File: src/rtl/proj_pkg.sv
// Shared types for the projection index generator: FSM state encoding and
// the mode constants used to interpret cfg_mode.
package proj_pkg;

    typedef enum logic [1:0] {
        IDLE = 2'd0,
        RUN  = 2'd1,
        DONE = 2'd2
    } state_t;

    localparam logic MODE_ONESHOT    = 1'b0;
    localparam logic MODE_CONTINUOUS = 1'b1;

endpackage

File: src/rtl/proj_stride_acc.sv
// Registered modulo-2^IDX_W accumulator. load has priority over en; the add
// wraps silently at the register width.
module proj_stride_acc #(
    parameter int IDX_W = 8
) (
    input  logic             clk,
    input  logic             rst_n,
    input  logic             load,
    input  logic [IDX_W-1:0] load_val,
    input  logic             en,
    input  logic [IDX_W-1:0] stride,
    output logic [IDX_W-1:0] acc
);

    // Accumulator register: reload, step by stride, or hold.
    always_ff @(posedge clk) begin
        if (!rst_n) begin
            acc <= '0;
        end else if (load) begin
            acc <= load_val;
        end else if (en) begin
            acc <= acc + stride;
        end
    end

endmodule

File: src/rtl/proj_index_gen.sv
// Strided index sequence generator with valid/ready output handshake.
// One pass emits cfg_len indices base, base+stride, ... (mod 2^IDX_W).
// ONESHOT ends the pass through a DONE cycle; CONTINUOUS restarts at base
// without a bubble. finished_count is a registered pulse one cycle after the
// final transfer of a pass, which in ONESHOT lands exactly on the DONE cycle.
module proj_index_gen
    import proj_pkg::*;
#(
    parameter int IDX_W = 8,
    parameter int LEN_W = IDX_W + 1
) (
    input  logic             clk,
    input  logic             rst_n,
    input  logic             start,
    input  logic [IDX_W-1:0] cfg_base,
    input  logic [IDX_W-1:0] cfg_stride,
    input  logic [LEN_W-1:0] cfg_len,
    input  logic             cfg_mode,
    input  logic             abort,
    input  logic             idx_ready,
    output logic             idx_valid,
    output logic [IDX_W-1:0] index,
    output logic             idx_last,
    output logic             busy,
    output logic             finished_count
);

    state_t             state_q, state_d;
    logic [IDX_W-1:0]   base_q, stride_q;
    logic [LEN_W-1:0]   len_q, count_q;
    logic               mode_q;

    logic               xfer, last_xfer;
    logic               cfg_latch;
    logic               acc_load, acc_en;
    logic [IDX_W-1:0]   acc_load_val;

    // Outputs derive from state so they stay stable across ready stalls.
    assign idx_valid = (state_q == RUN);
    assign busy      = (state_q == RUN);
    assign idx_last  = (state_q == RUN) && (count_q == len_q - LEN_W'(1));
    assign xfer      = idx_valid & idx_ready;
    assign last_xfer = xfer & idx_last;

    // Next-state and accumulator control; abort overrides everything.
    always_comb begin
        state_d      = state_q;
        cfg_latch    = 1'b0;
        acc_load     = 1'b0;
        acc_en       = 1'b0;
        acc_load_val = base_q;
        case (state_q)
            IDLE: begin
                if (start && (cfg_len != '0)) begin
                    state_d      = RUN;
                    cfg_latch    = 1'b1;
                    acc_load     = 1'b1;
                    acc_load_val = cfg_base;
                end
            end
            RUN: begin
                if (xfer) begin
                    if (idx_last) begin
                        if (mode_q == MODE_ONESHOT) begin
                            state_d = DONE;
                        end else begin
                            acc_load = 1'b1;
                        end
                    end else begin
                        acc_en = 1'b1;
                    end
                end
            end
            DONE: begin
                state_d = IDLE;
            end
            default: begin
                state_d = IDLE;
            end
        endcase
        if (abort) begin
            state_d   = IDLE;
            cfg_latch = 1'b0;
            acc_load  = 1'b0;
            acc_en    = 1'b0;
        end
    end

    // State register.
    always_ff @(posedge clk) begin
        if (!rst_n) begin
            state_q <= IDLE;
        end else begin
            state_q <= state_d;
        end
    end

    // Configuration capture on an accepted start; frozen while active.
    always_ff @(posedge clk) begin
        if (!rst_n) begin
            base_q   <= '0;
            stride_q <= '0;
            len_q    <= '0;
            mode_q   <= MODE_ONESHOT;
        end else if (cfg_latch) begin
            base_q   <= cfg_base;
            stride_q <= cfg_stride;
            len_q    <= cfg_len;
            mode_q   <= cfg_mode;
        end
    end

    // Position within the current pass; wraps to 0 after the final index.
    always_ff @(posedge clk) begin
        if (!rst_n) begin
            count_q <= '0;
        end else if (abort || cfg_latch) begin
            count_q <= '0;
        end else if (xfer) begin
            count_q <= idx_last ? '0 : count_q + LEN_W'(1);
        end
    end

    // End-of-pass pulse, suppressed when the pass is aborted.
    always_ff @(posedge clk) begin
        if (!rst_n) begin
            finished_count <= 1'b0;
        end else begin
            finished_count <= last_xfer & ~abort;
        end
    end

    proj_stride_acc #(
        .IDX_W (IDX_W)
    ) u_acc (
        .clk      (clk),
        .rst_n    (rst_n),
        .load     (acc_load),
        .load_val (acc_load_val),
        .en       (acc_en),
        .stride   (stride_q),
        .acc      (index)
    );

endmodule

File: config.mk
export PLATFORM = asap7
export DESIGN_NAME = proj_index_gen
export DESIGN_NICKNAME = d
export VERILOG_FILES = /design/src/rtl/proj_pkg.sv /design/src/rtl/proj_stride_acc.sv /design/src/rtl/proj_index_gen.sv
export SDC_FILE = /design/constraint.sdc
export NUM_CORES = 1
export LEC_CHECK = 0
export BUFFER_PORTS_ARGS = -buffer_cell BUFx2_ASAP7_75t_R
export CORE_ASPECT_RATIO = 1.75
export CORE_MARGIN = 0.5
export CORE_UTILIZATION = 30
export CORNER = BC
export DETAILED_ROUTE_END_ITERATION = 7
export GPL_TIMING_DRIVEN = 0
export HOLD_SLACK_MARGIN = 15.0
export PLACE_DENSITY = 0.56
export RECOVER_POWER = 25
export SYNTH_ARGS = -nofsm -noshare
export SYNTH_HDL_FRONTEND = slang
export SYNTH_SLANG_ARGS = --single-unit
File: constraint.sdc
# times in ps, capacitances in fF
create_clock -name clk -period 340 [get_ports clk]
set_clock_uncertainty 10 [all_clocks]
set_input_delay 34 -clock clk [delete_from_list [all_inputs] [get_ports clk]]
set_output_delay 34 -clock clk [all_outputs]
set_load 3 [all_outputs]
==> results of run 1 <==
per-stage QoR:
| stage | hold WS, ps | util |
|---|---|---|
| 2_1_floorplan | 26.6 | - |
| 3_3_place_gp | 29.6 | 0.357 |
| 3_5_place_dp | 30.0 | 0.357 |
| 4_1_cts | 15.1 | 0.389 |
| 5_1_grt | 16.4 | 0.390 |
| 6_report | 18.0 | 0.390 |
synth_stat cells (7+ instances only):
cell type,n
AND3x1_ASAP7_75t_R,9
NAND2x1_ASAP7_75t_R,38
OA21x2_ASAP7_75t_R,7
OA211x2_ASAP7_75t_R,35
INVx1_ASAP7_75t_R,29
AND2x2_ASAP7_75t_R,9
DFFHQNx1_ASAP7_75t_R,46
NOR2x1_ASAP7_75t_R,9
BUFx2_ASAP7_75t_R,11
OR3x1_ASAP7_75t_R,14
XNOR2x2_ASAP7_75t_R,12
cells by family after synthesis:
group	Yosys count
AO/OA/AOI/OAI	60
XOR/XNOR	18
adder cells (fa/ha/maj)	7
buffers and inverters	45
flip-flops	46
AND/OR/NAND/NOR	100
power breakdown:
group | switching (W) | internal [W]
combinational | 0.0000530 | 0.0000654
clock | 0.0000678 | 0.0000445
sequential | 0.0000119 | 0.000218
total | 0.000133 | 0.000328
repair_timing:
| action | 4_1_cts | 5_1_grt |
|---|---|---|
| endpoints found under the hold margin | 27 | 3 |
| hold buffers | 43 | 3 |
| setup endpoints to repair | 0 | 0 |
registers in the layout (all words and copies together) (netlist names):
register,count
state_q,2
count_q,9
finished_count,1
stride_q,8
len_q,9
mode_q,1
base_q,8
u_acc.acc,8
critical path: cells and delay by family, from the launching register on:
kind | cells | cell delay, ps
buffers and inverters | 2 | 31
flip-flops | 1 | 57
AND/OR/NAND/NOR | 4 | 109
XOR/XNOR | 1 | 29
final cells by class:
class	instances	area (um2)	area share
multi-input cells	185	21.0	0.444
flip-flops and latches	46	13.4	0.284
repair buffers	88	6.42	0.136
well taps	108	3.15	0.0666
inverters	30	1.33	0.0281
plain buffers	15	1.25	0.0265
clock buffers	7	0.656	0.0139
clock inverters	1	0.0729	0.00154
path summary, 6_finish.rpt:
| check | endpoint | start | cells past startpoint |
|---|---|---|---|
| max reg2reg | u_acc.acc[6]$_SDFFE_PN0P_ | u_acc.acc[0]$_SDFFE_PN0P_ | 13 |
| min reg2reg | state_q[1]$_SDFFE_PP0P_ | mode_q$_SDFFE_PN0P_ | 1 |
| min | finished_count$_SDFF_PN0_ | idx_ready | 4 |
| max | idx_last | len_q[0]$_SDFFE_PN0P_ | 7 |
metal layers:
metal,global-route usage,vias to the layer above,part of all wire
M4,0.0134,29,0.039
M5,0.0216,0,0.028
M3,0.165,89,0.58
M6,0,0,0
M1,-,1123,-
M7,0,-,0
M2,0.141,1527,0.36
==> Implementation_results.wiki, run 1 <==
{| class="wikitable"
! Metric !! Value
|-
| Worst setup SP type || flip-flop
|-
| Vias/cell || 5.77
|-
| Average footprint of a synthesized cell || 0.134 um2
|-
| Setup TNS || 0 ps
|-
| Growth of design area from synthesis to finish || 27.6%
|-
| Count of vias placed by the detailed router || 2768
|-
| Longest individual stage delay on the worst path || 57 ps
|-
| Wire length of the first global-routing pass || 1320 um
|-
| Inserted Clock Buffers || 5
|-
| Share of flip-flops with an asynchronous set or reset || 0
|-
| Post-Syn Nets || 312
|-
| Router iterations before antenna repair || 4
|-
| Postcts setup bufs || 0
|-
| M4 WL || 31 um
|-
| Kind of end point of the critical path || primary output
|-
| Detailed-routed wire length on M3 || 455 um
|-
| Crit path cell chain || AND5x2 > XNOR2x2 > OR4x2 > NOR3x2 > NAND2x1 > INVx2 > BUFx2
|-
| Worst IR drop on VDD || 0.00245 V
|-
| Fraction of the cycle the final worst path needs || 0.929
|-
| Max-slew headroom at the worst pin || 0.822
|-
| Complex-gate fraction of the synthesized area || 0.192
|-
| Post-synthesis cell type with the largest combined area || DFFHQNx1_ASAP7_75t_R
|-
| Quantity of gates resized following cts || 0
|-
| Syn Std Cell Area || 37.0 um2
|-
| Fraction of final layout cells sized beyond drive strength 1 || 0.527
|-
| Final Power || 0.000460 W
|-
| Share of the synthesized netlist area taken by xor and xnor gates || 0.0779
|-
| Number of hold-slack violations in the final timing report || 0
|-
| Placed Cells || 426
|-
| Most common cell after layout, fill and taps aside || BUFx2_ASAP7_75t_R
|-
| Number of maximum-capacitance violations || 0
|-
| Effective utilization at floorplan || 0.306
|-
| Count of unresolved DRC violations after routing || 0
|-
| Post-layout worst setup margin || 24.0 ps
|-
| Worst Setup Path Type || reg -> out
|-
| Master of the slowest instance on the critical path || DFFHQNx1_ASAP7_75t_R
|-
| Final standard cell area without fillers || 47.3 um2
|-
| Fraction of the mapped netlist area in adder cells || 0.0346
|-
| Overall fraction of global-route tracks in use || 0.0714
|-
| Area of the core || 121 um2
|-
| Commonest cells after routing, fill and taps aside || 102 x BUFx2_ASAP7_75t_R, 46 x DFFHQNx1_ASAP7_75t_R, 39 x NAND2x1_ASAP7_75t_R
|-
| Maximum number of pins on one net before global-route repair || 14
|-
| Area share of the leading cell type in the synthesized netlist || 0.362
|-
| Final routed wire length divided by cell count || 1.65 um
|-
| Net count, final || 407
|-
| Count of input and output buffers || 42
|-
| Portion of the post-synthesis area used by sequential elements || 0.362
|-
| Cell leakage power || 28.7 nW
|-
| Power per unit of standard cell area || 9740 nW/um2
|-
| Clock tree from TritonCTS || done
|-
| Simple-gate portion of the synthesized area || 0.263
|-
| Slew of the pin with the lowest slew margin || 56.8 ps
|-
| Setup repair after global routing missed its margin || no
|-
| Dominant combinational cell family by area after synthesis || simple AND/OR/NAND/NOR gates
|-
| CTS H-Tree Depth || 2
|-
| Worst slack at placement || 26.5 ps
|-
| CP max FO || 7
|-
| Ranking of synthesized cells by area || DFFHQNx1_ASAP7_75t_R 36%, OA211x2_ASAP7_75t_R 11%, NAND2x1_ASAP7_75t_R 9.0%
|-
| Die Footprint || 148 um2
|-
| Top FF cell, synth || DFFHQNx1_ASAP7_75t_R
|-
| Critical path data arrival time || 272 ps
|-
| R2r setup slk || 32 ps
|-
| Result of the run || complete, no violations
|-
| Routed length on M2 || 282 um
|-
| CTS root buf || BUFx4_ASAP7_75t_R
|-
| FF+latch count, synth || 46
|-
| Clock network latency to the later pin of the worst-skew pair || 43 ps
|-
| Residual antenna-violating net count after detailed routing || 0
|-
| Number of global-route vias before repair || 2821
|-
| Instance count of the mapped netlist || 276
|-
| Total wirelength of the detailed-routed design || 791 um
|-
| Clk pin slew, worst setup/hold paths || 20 ps
|-
| Number of DRC markers in iteration 0 || 47
|-
| CTS Buffer Depth || 2
|-
| Warnings, synthesis || 1
|-
| Post-layout min period || 316 ps
|-
| Die boundary width || 9.40 um
|-
| Count of pins on the block boundary || 43
|-
| Floorplan die height || 15.7 um
|-
| HPWL after DPL || 603 um
|-
| Final instance count without filler cells || 480
|-
| Number of endpoints failing setup at the final stage || 0
|-
| Distinct cells, synth || 35
|-
| Standard-cell rows || 54
|-
| Clock net sink count || 46
|-
| FILL cells || 644
|-
| Fmax || 3160 MHz
|-
| Data required time of the critical path || 296 ps
|-
| Antenna diode count || 0
|-
| Placed instance area || 43.3 um2
|-
| Overflow left after global routing || 0
|-
| RePlAce Congestion || 0.509
|-
| Slew Viols, Final || 0
|-
| Min-delay worst type || in -> reg
|}
(Power assumes the default switching activity.)
==> inputs of run 2 (changes only) <==
--- a/config.mk
+++ b/config.mk
@@ -6,7 +6,7 @@
 export NUM_CORES = 1
 export LEC_CHECK = 0
 export BUFFER_PORTS_ARGS = -buffer_cell BUFx2_ASAP7_75t_R
-export CORE_ASPECT_RATIO = 1.75
+export CORE_ASPECT_RATIO = 1.1
 export CORE_MARGIN = 0.5
 export CORE_UTILIZATION = 30
 export CORNER = BC
==> run 2 against run 1 <==
Net effect: non-clock buffer count fell by 4; hold slack got worse by 2.3 ps; maximum frequency grew 1.3%; design area is 1.3% lower; first-iteration DRC count rose by 32%; final cell count decreased by 5.4%; count of clock-buffer cells in the layout did not move; wire length is 4.8% lower; critical endpoint unchanged; combinational power barely moved; global-route usage decreased by 0.61 points; clock power up 31%; via count is 2.2% lower; critical path type unchanged.
==> Implementation_results.wiki, run 2 (synthesis gave the netlist of run 1 again) <==
{| class="wikitable"
! Metric !! Value
|-
| Result of the run || complete, no violations
|-
| Slew Viols, Final || 0 (unchanged)
|-
| Commonest cells after routing, fill and taps aside || 95 x BUFx2_ASAP7_75t_R, 46 x DFFHQNx1_ASAP7_75t_R, 39 x NAND2x1_ASAP7_75t_R
|-
| Setup repair after global routing missed its margin || no
|-
| Post-CTS Hold Buffers || 41 (-4.7%)
|-
| Fraction of the cycle the final worst path needs || 0.917 (-0.0120)
|-
| Fraction of the core area covered by cells at the end of the flow || 0.382 (-0.00810)
|-
| FILL cells || 618 (-4.0%)
|-
| Overall fraction of global-route tracks in use || 0.0653 (-0.00612)
|-
| CP max FO || 7 (unchanged)
|-
| Worst IR drop on VDD || 0.00298 V (+22%)
|-
| Area of combinational cells with multiple inputs || 21.0 um2 (unchanged)
|-
| CTS H-Tree Depth || 2 (unchanged)
|-
| Floorplan die height || 12.7 um (-19%)
|-
| Inserted Clock Buffers || 5 (unchanged)
|-
| Die boundary width || 11.6 um (+23%)
|-
| Global-route track usage on M3 || 0.136 (-0.0291)
|-
| Count of unresolved DRC violations after routing || 0 (unchanged)
|-
| Busiest layer in global routing || M2
|-
| Critical path data arrival time || 268 ps (-4 ps)
|-
| Die Footprint || 147 um2 (-0.57%)
|-
| Clock net sink count || 46 (unchanged)
|-
| Fmax || 3210 MHz (+1.3%)
|-
| Power per unit of standard cell area || 10600 nW/um2 (+8.6%)
|-
| Max-slew headroom at the worst pin || 0.828 (+0.00600)
|-
| Net count, final || 403 (-0.98%)
|-
| Vias/cell || 5.96 (+3.4%)
|-
| Most common cell after layout, fill and taps aside || BUFx2_ASAP7_75t_R
|-
| RePlAce Congestion || 0.537 (+5.6%)
|-
| Number of maximum-capacitance violations || 0 (unchanged)
|-
| Router iterations before antenna repair || 3 (-1)
|-
| Min-delay worst type || in -> reg
|-
| Effective utilization at floorplan || 0.303 (-0.00251)
|-
| Count of input and output buffers || 42 (unchanged)
|-
| CTS Buffer Depth || 2 (unchanged)
|-
| Maximum number of pins on one net before global-route repair || 15 (+1)
|-
| M2 global-route usage || 0.151 (+0.00983)
|-
| Number of DRC markers in iteration 0 || 62 (+32%)
|-
| Total wirelength of the detailed-routed design || 753 um (-4.8%)
|-
| HPWL after DPL || 561 um (-6.9%)
|-
| Setup TNS || 0 ps (unchanged)
|-
| Area of the core || 122 um2 (+0.83%)
|-
| Overflow left after global routing || 0 (unchanged)
|-
| Growth of design area from synthesis to finish || 26.0%
|-
| Antenna diode count || 0 (unchanged)
|-
| Clk pin slew, worst setup/hold paths || 20 ps (about the same)
|-
| Worst Setup Path Type || reg -> out
|-
| Standard-cell rows || 43 (-20%)
|-
| Slew of the pin with the lowest slew margin || 54.9 ps (-1.92 ps)
|-
| Post-layout min period || 312 ps (-4.07 ps)
|-
| Residual antenna-violating net count after detailed routing || 0 (unchanged)
|-
| Number of endpoints failing setup at the final stage || 0 (unchanged)
|-
| Postcts setup bufs || 0 (unchanged)
|-
| Data required time of the critical path || 296 ps (about the same)
|-
| Global Route M4 Usage || 0.0177 (+0.00426)
|-
| Clock tree from TritonCTS || done
|-
| Flip-flop and latch area || 13.4 um2 (unchanged)
|-
| Number of global-route vias before repair || 2692 (-4.6%)
|-
| Cell leakage power || 28.9 nW (+0.80%)
|-
| Count of pins on the block boundary || 43 (unchanged)
|-
| Clock network latency to the later pin of the worst-skew pair || 43 ps (about the same)
|-
| Biggest registers after layout || count_q (9), len_q (9)
|-
| Kind of end point of the critical path || primary output
|-
| Count of vias placed by the detailed router || 2708 (-2.2%)
|-
| Final routed wire length divided by cell count || 1.66 um (+0.65%)
|-
| Wire length of the first global-routing pass || 1250 um (-5.6%)
|-
| CTS root buf || BUFx4_ASAP7_75t_R
|-
| Number of hold-slack violations in the final timing report || 0 (unchanged)
|-
| Worst setup SP type || flip-flop
|-
| Fraction of final layout cells sized beyond drive strength 1 || 0.522 (-0.00514)
|-
| Quantity of gates resized following cts || 0 (unchanged)
|}
[run 2: cell count changes in the layout (fill, tap and decap cells not counted), sizes merged]
| cell | delta |
|---|---|
| BUF | -4 |
[run 2: worst paths after layout]
path	from	endpoint	slack, ps	cells after the start
worst max-delay path	len_q[0]$_SDFFE_PN0P_	idx_last	28	7
worst min-delay path	cfg_stride[1]	stride_q[1]$_SDFFE_PN0P_	16	3
worst max register to register	stride_q[0]$_SDFFE_PN0P_	u_acc.acc[6]$_SDFFE_PN0P_	35	13
worst min register to register	mode_q$_SDFFE_PN0P_	state_q[1]$_SDFFE_PP0P_	29	1
[run 2: area by class of cell]
cell class / instances / share of cell area
flip-flops and latches: 46 / 0.287
well taps: 86 / 0.0537
multi-input cells: 185 / 0.450
clock inverters: 1 / 0.00156
inverters: 30 / 0.0284
repair buffers: 84 / 0.131
clock buffers: 7 / 0.0209
plain buffers: 15 / 0.0272
[run 2: routing by layer]
metal  share of wire  wire [um]
M2              0.41        309
M6                 0          0
M7                 0          0
M5             0.021         16
M3              0.51        386
M4             0.054         41
[run 2: per-stage QoR]
| stage | cell area [um2] | power, W | hold WS, ps | setup slack, ps | std cells |
|---|---|---|---|---|---|
| 6_report | 46.7 | 0.000493 | 15.6 | 28.1 | 454 |
| 5_1_grt | 46.7 | 0.000508 | 15.1 | 20.5 | 454 |
| 4_1_cts | 46.7 | 0.000496 | 15.4 | 28.0 | 453 |
| 3_5_place_dp | 42.6 | 0.000344 | 29.5 | 29.7 | 404 |
| 3_3_place_gp | 42.6 | 0.000344 | 29.5 | 30.1 | 404 |
| 2_1_floorplan | 37.0 | 0.000322 | 26.6 | 44.8 | 276 |
[run 2: critical path, stage by stage (launching register included)]
cell,delay (ps)
DFFHQNx1_ASAP7_75t_R,57
AND5x2_ASAP7_75t_R,36
XNOR2x2_ASAP7_75t_R,28
OR4x2_ASAP7_75t_R,34
NOR3x2_ASAP7_75t_R,17
NAND2x1_ASAP7_75t_R,21
INVx2_ASAP7_75t_R,12
BUFx2_ASAP7_75t_R,18
[run 2: where the power goes]
part | switching, W | internal [W] | total, W
sequential | 0.0000116 | 0.000217 | 0.000229
combinational | 0.0000523 | 0.0000648 | 0.000117
clock | 0.0000707 | 0.0000766 | 0.000147
==> inputs of run 3 (changes only) <==
--- a/config.mk
+++ b/config.mk
@@ -10,6 +10,7 @@
 export CORE_MARGIN = 0.5
 export CORE_UTILIZATION = 30
 export CORNER = BC
+export CTS_BUF_LIST = BUFx4_ASAP7_75t_R
 export DETAILED_ROUTE_END_ITERATION = 7
 export GPL_TIMING_DRIVEN = 0
 export HOLD_SLACK_MARGIN = 15.0
@@ -17,4 +18,6 @@
 export RECOVER_POWER = 25
 export SYNTH_ARGS = -nofsm -noshare
 export SYNTH_HDL_FRONTEND = slang
+export SYNTH_HIERARCHICAL = 1
+export SYNTH_MINIMUM_KEEP_SIZE = 0
 export SYNTH_SLANG_ARGS = --single-unit
==> run 3 against run 2 <==
Net effect: maximum frequency is 2.3% lower; global-route usage is 0.19 points higher; combinational power is 27% higher; synthesized area is 15% higher; count of clock-buffer cells in the layout stayed put; sequential power hardly changed; synthesized cell count is 20% higher; non-clock buffer count is 6 lower; flip-flop and latch count stayed put; die area is 14% higher; largest power group unchanged.
==> Implementation_results.wiki, run 3 <==
{| class="wikitable"
! Metric !! Value
|-
| Result of the run || complete, no violations
|-
| Distinct cells, synth || 43 (+23%)
|-
| Net count, final || 450 (+12%)
|-
| Count of input and output buffers || 42 (unchanged)
|-
| Internal power summed over all cells || 0.000350 W (-2.6%)
|-
| Clk pin slew, worst setup/hold paths || 21 ps (about the same)
|-
| Crit path from || len_q[3]$_SDFFE_PN0P_
|-
| Warnings, synthesis || 33 (+32)
|-
| Setup repair after global routing missed its margin || no
|-
| Effective utilization at floorplan || 0.305 (+0.00182)
|-
| Clock network latency to the later pin of the worst-skew pair || 44 ps (about the same)
|-
| Number of global-route vias before repair || 3119 (+16%)
|-
| Share of flip-flops with an asynchronous set or reset || 0 (unchanged)
|-
| Area of the core || 140 um2 (+15%)
|-
| Power per unit of standard cell area || 9560 nW/um2 (-9.5%)
|-
| Combinational Power Share || 0.299 (+0.062)
|-
| Portion of the post-synthesis area used by sequential elements || 0.314 (-0.0482)
|-
| Proportion of total power due to net switching || 0.296 (+0.0232)
|-
| Number of DRC markers in iteration 0 || 74 (+19%)
|-
| Post-Syn Nets || 364 (+17%)
|-
| Overflow left after global routing || 0 (unchanged)
|-
| Fraction of final layout cells sized beyond drive strength 1 || 0.511 (-0.0110)
|-
| Data required time of the critical path || 367 ps (+71 ps)
|-
| Post-CTS Hold Buffers || 37 (-9.8%)
|-
| Total wirelength of the detailed-routed design || 892 um (+18%)
|-
| Clock tree from TritonCTS || done
|-
| Kind of end point of the critical path || flip-flop
|-
| Growth of design area from synthesis to finish || 21.5%
|-
| Post-synthesis cell type with the largest combined area || DFFHQNx1_ASAP7_75t_R
|-
| Average footprint of a synthesized cell || 0.129 um2 (-4.1%)
|-
| Critical path data arrival time || 346 ps (+78 ps)
|-
| Maximum number of pins on one net before global-route repair || 14 (-1)
|-
| Die Footprint || 167 um2 (+14%)
|-
| Cell with the most instances after synthesis || DFFHQNx1_ASAP7_75t_R
|-
| HPWL after DPL || 682 um (+22%)
|-
| Worst IR drop on VDD || 0.00270 V (-9.3%)
|-
| Die boundary width || 12.4 um (+6.8%)
|-
| Post-synth top cells || 46 x DFFHQNx1_ASAP7_75t_R, 37 x NAND2x1_ASAP7_75t_R, 34 x INVx1_ASAP7_75t_R
|-
| Clock net sink count || 46 (unchanged)
|-
| Count of pins on the block boundary || 43 (unchanged)
|-
| Count of unresolved DRC violations after routing || 0 (unchanged)
|-
| CP max FO || 10 (+3)
|-
| Overall fraction of global-route tracks in use || 0.0672 (+0.00192)
|-
| Setup TNS || 0 ps (unchanged)
|-
| CTS root buf || BUFx4_ASAP7_75t_R
|-
| CTS H-Tree Depth || 2 (unchanged)
|-
| Count of vias placed by the detailed router || 3330 (+23%)
|-
| FF+latch count, synth || 46 (unchanged)
|-
| Router iterations before antenna repair || 3 (unchanged)
|-
| Fmax || 3130 MHz (-2.3%)
|-
| Cell leakage power || 33.1 nW (+14%)
|-
| Vias/cell || 6.52 (+9.3%)
|-
| Biggest registers after layout || count_q (9), len_q (9)
|-
| Antenna diode count || 0 (unchanged)
|-
| Min-delay worst type || in -> reg
|-
| Quantity of gates resized following cts || 0 (unchanged)
|-
| Final standard cell area without fillers || 51.9 um2 (+11%)
|-
| Net Switching || 0.000147 W (+9.2%)
|-
| Postcts setup bufs || 0 (unchanged)
|-
| FILL cells || 684 (+11%)
|-
| Slew of the pin with the lowest slew margin || 51.5 ps (-3.34 ps)
|-
| Most common cell after layout, fill and taps aside || BUFx2_ASAP7_75t_R
|-
| Instance count of the mapped netlist || 332 (+20%)
|-
| Sequential share of power || 0.463 (about the same)
|-
| Slew Viols, Final || 0 (unchanged)
|-
| Number of endpoints failing setup at the final stage || 0 (unchanged)
|-
| Residual antenna-violating net count after detailed routing || 0 (unchanged)
|-
| Floorplan die height || 13.5 um (+6.8%)
|-
| Top FF cell, synth || DFFHQNx1_ASAP7_75t_R
|-
| Inserted Clock Buffers || 5 (unchanged)
|-
| Worst Setup Path Type || reg -> reg
|-
| Max-slew headroom at the worst pin || 0.839 (+0.0104)
|-
| Area share of the leading cell type in the synthesized netlist || 0.314 (-0.0482)
|-
| Post-layout min period || 319 ps (+7.27 ps)
|-
| Standard-cell rows || 46 (+7.0%)
|-
| Fraction of the cycle the final worst path needs || 0.939 (+0.0214)
|-
| Number of hold-slack violations in the final timing report || 0 (unchanged)
|-
| Worst setup SP type || flip-flop
|-
| Wire length of the first global-routing pass || 1430 um (+14%)
|-
| RePlAce Congestion || 0.548 (+2.0%)
|-
| Hold_sp || cfg_stride[4]
|-
| Clock network fraction of design power || 0.237 (-0.062)
|-
| Ranking of synthesized cells by area || DFFHQNx1_ASAP7_75t_R 31%, OA211x2_ASAP7_75t_R 8.5%, NAND2x1_ASAP7_75t_R 7.6%
|-
| CTS Buffer Depth || 2 (unchanged)
|-
| Start of the worst register-to-register path || len_q[3]$_SDFFE_PN0P_
|-
| Number of maximum-capacitance violations || 0 (unchanged)
|-
| Syn Std Cell Area || 42.7 um2 (+15%)
|-
| Commonest cells after routing, fill and taps aside || 88 x BUFx2_ASAP7_75t_R, 46 x DFFHQNx1_ASAP7_75t_R, 37 x NAND2x1_ASAP7_75t_R
|-
| Placed instance area || 48.5 um2 (+14%)
|-
| Final routed wire length divided by cell count || 1.75 um (+5.2%)
|}
[run 3: changes by cell type after synthesis, moves of 4 or more]
cell	before	now
AND2x2_ASAP7_75t_R	9	19
OR3x1_ASAP7_75t_R	14	22
AND4x2_ASAP7_75t_R	1	7
AO22x1_ASAP7_75t_R	0	6
INVx1_ASAP7_75t_R	29	34
AND3x2_ASAP7_75t_R	0	4
FAx1_ASAP7_75t_R	5	1
OA211x2_ASAP7_75t_R	35	31
XOR2x2_ASAP7_75t_R	6	10
[run 3: cell type report]
class / count / area, um2 / area share
tap: 92 / 2.68 / 0.0517
clock buffer: 7 / 0.714 / 0.0138
sequential: 46 / 13.4 / 0.258
buffer: 14 / 1.47 / 0.0284
timing repair buffer: 79 / 5.76 / 0.111
multi-input combinational: 234 / 26.1 / 0.503
inverter: 38 / 1.72 / 0.0331
clock inverter: 1 / 0.0729 / 0.00140
[run 3: power groups by stage]
stage	clock (W)	sequential [W]	combinational (W)
after floorplan	0	0.000237	0.000115
after global placement	0	0.000238	0.000139
after detailed placement	0	0.000238	0.000139
after CTS	0.000120	0.000230	0.000149
after global routing	0.000125	0.000231	0.000156
final	0.000118	0.000230	0.000149
[run 3: path summary, 6_finish.rpt]
path,to,slack [ps],depth (start not counted)
worst min-delay path,stride_q[4]$_SDFFE_PN0P_,16,3
worst max register to register,u_acc/acc[7]$_SDFFE_PN0P_,21,12
worst min register to register,state_q[1]$_SDFFE_PP0P_,36,1
worst max-delay path,u_acc/acc[7]$_SDFFE_PN0P_,21,12
[run 3: worst max-delay path, cell delays in order, from the launching register on]
cell and delay (ps):
DFFHQNx1_ASAP7_75t_R 57, AND5x2_ASAP7_75t_R 39, AND3x1_ASAP7_75t_R 25, OR3x1_ASAP7_75t_R 17, AND2x2_ASAP7_75t_R 17, OR3x1_ASAP7_75t_R 17
AND3x1_ASAP7_75t_R 20, BUFx8_ASAP7_75t_R 20, INVx1_ASAP7_75t_R 15, OR4x1_ASAP7_75t_R 31, AOI21x1_ASAP7_75t_R 10, OA31x2_ASAP7_75t_R 21
OR3x2_ASAP7_75t_R 11
[run 3: routing by layer]
metal	track usage	up-vias	wire length (um)	share of wire
M1	-	1340	-	-
M2	0.156	1826	385	0.43
M3	0.138	140	438	0.49
M4	0.0148	24	50	0.056
M5	0.0153	0	18	0.020
M6	0	0	0	0
M7	0	-	0	0
[run 3: cell families after synthesis]
family	count (synthesis)	synth area share
AO/OA/AOI/OAI	75	0.219
adder cells (fa/ha/maj)	6	0.0201
XOR/XNOR	22	0.0829
buffers and inverters	52	0.0754
AND/OR/NAND/NOR	131	0.289
flip-flops	46	0.314
[run 3: stage by stage]
stage / std cells / setup slack [ps] / hold slack, ps / util / power [W]
finish: 511 / 20.8 / 16.4 / 0.371 / 0.000497
global route: 511 / 7.79 / 15.9 / 0.371 / 0.000511
CTS: 511 / 20.9 / 15.5 / 0.371 / 0.000499
detailed placement: 466 / 19.1 / 36.5 / 0.346 / 0.000378
global placement: 466 / 18.4 / 36.1 / 0.346 / 0.000378
floorplan: 332 / 35.6 / 24.1 / - / 0.000352
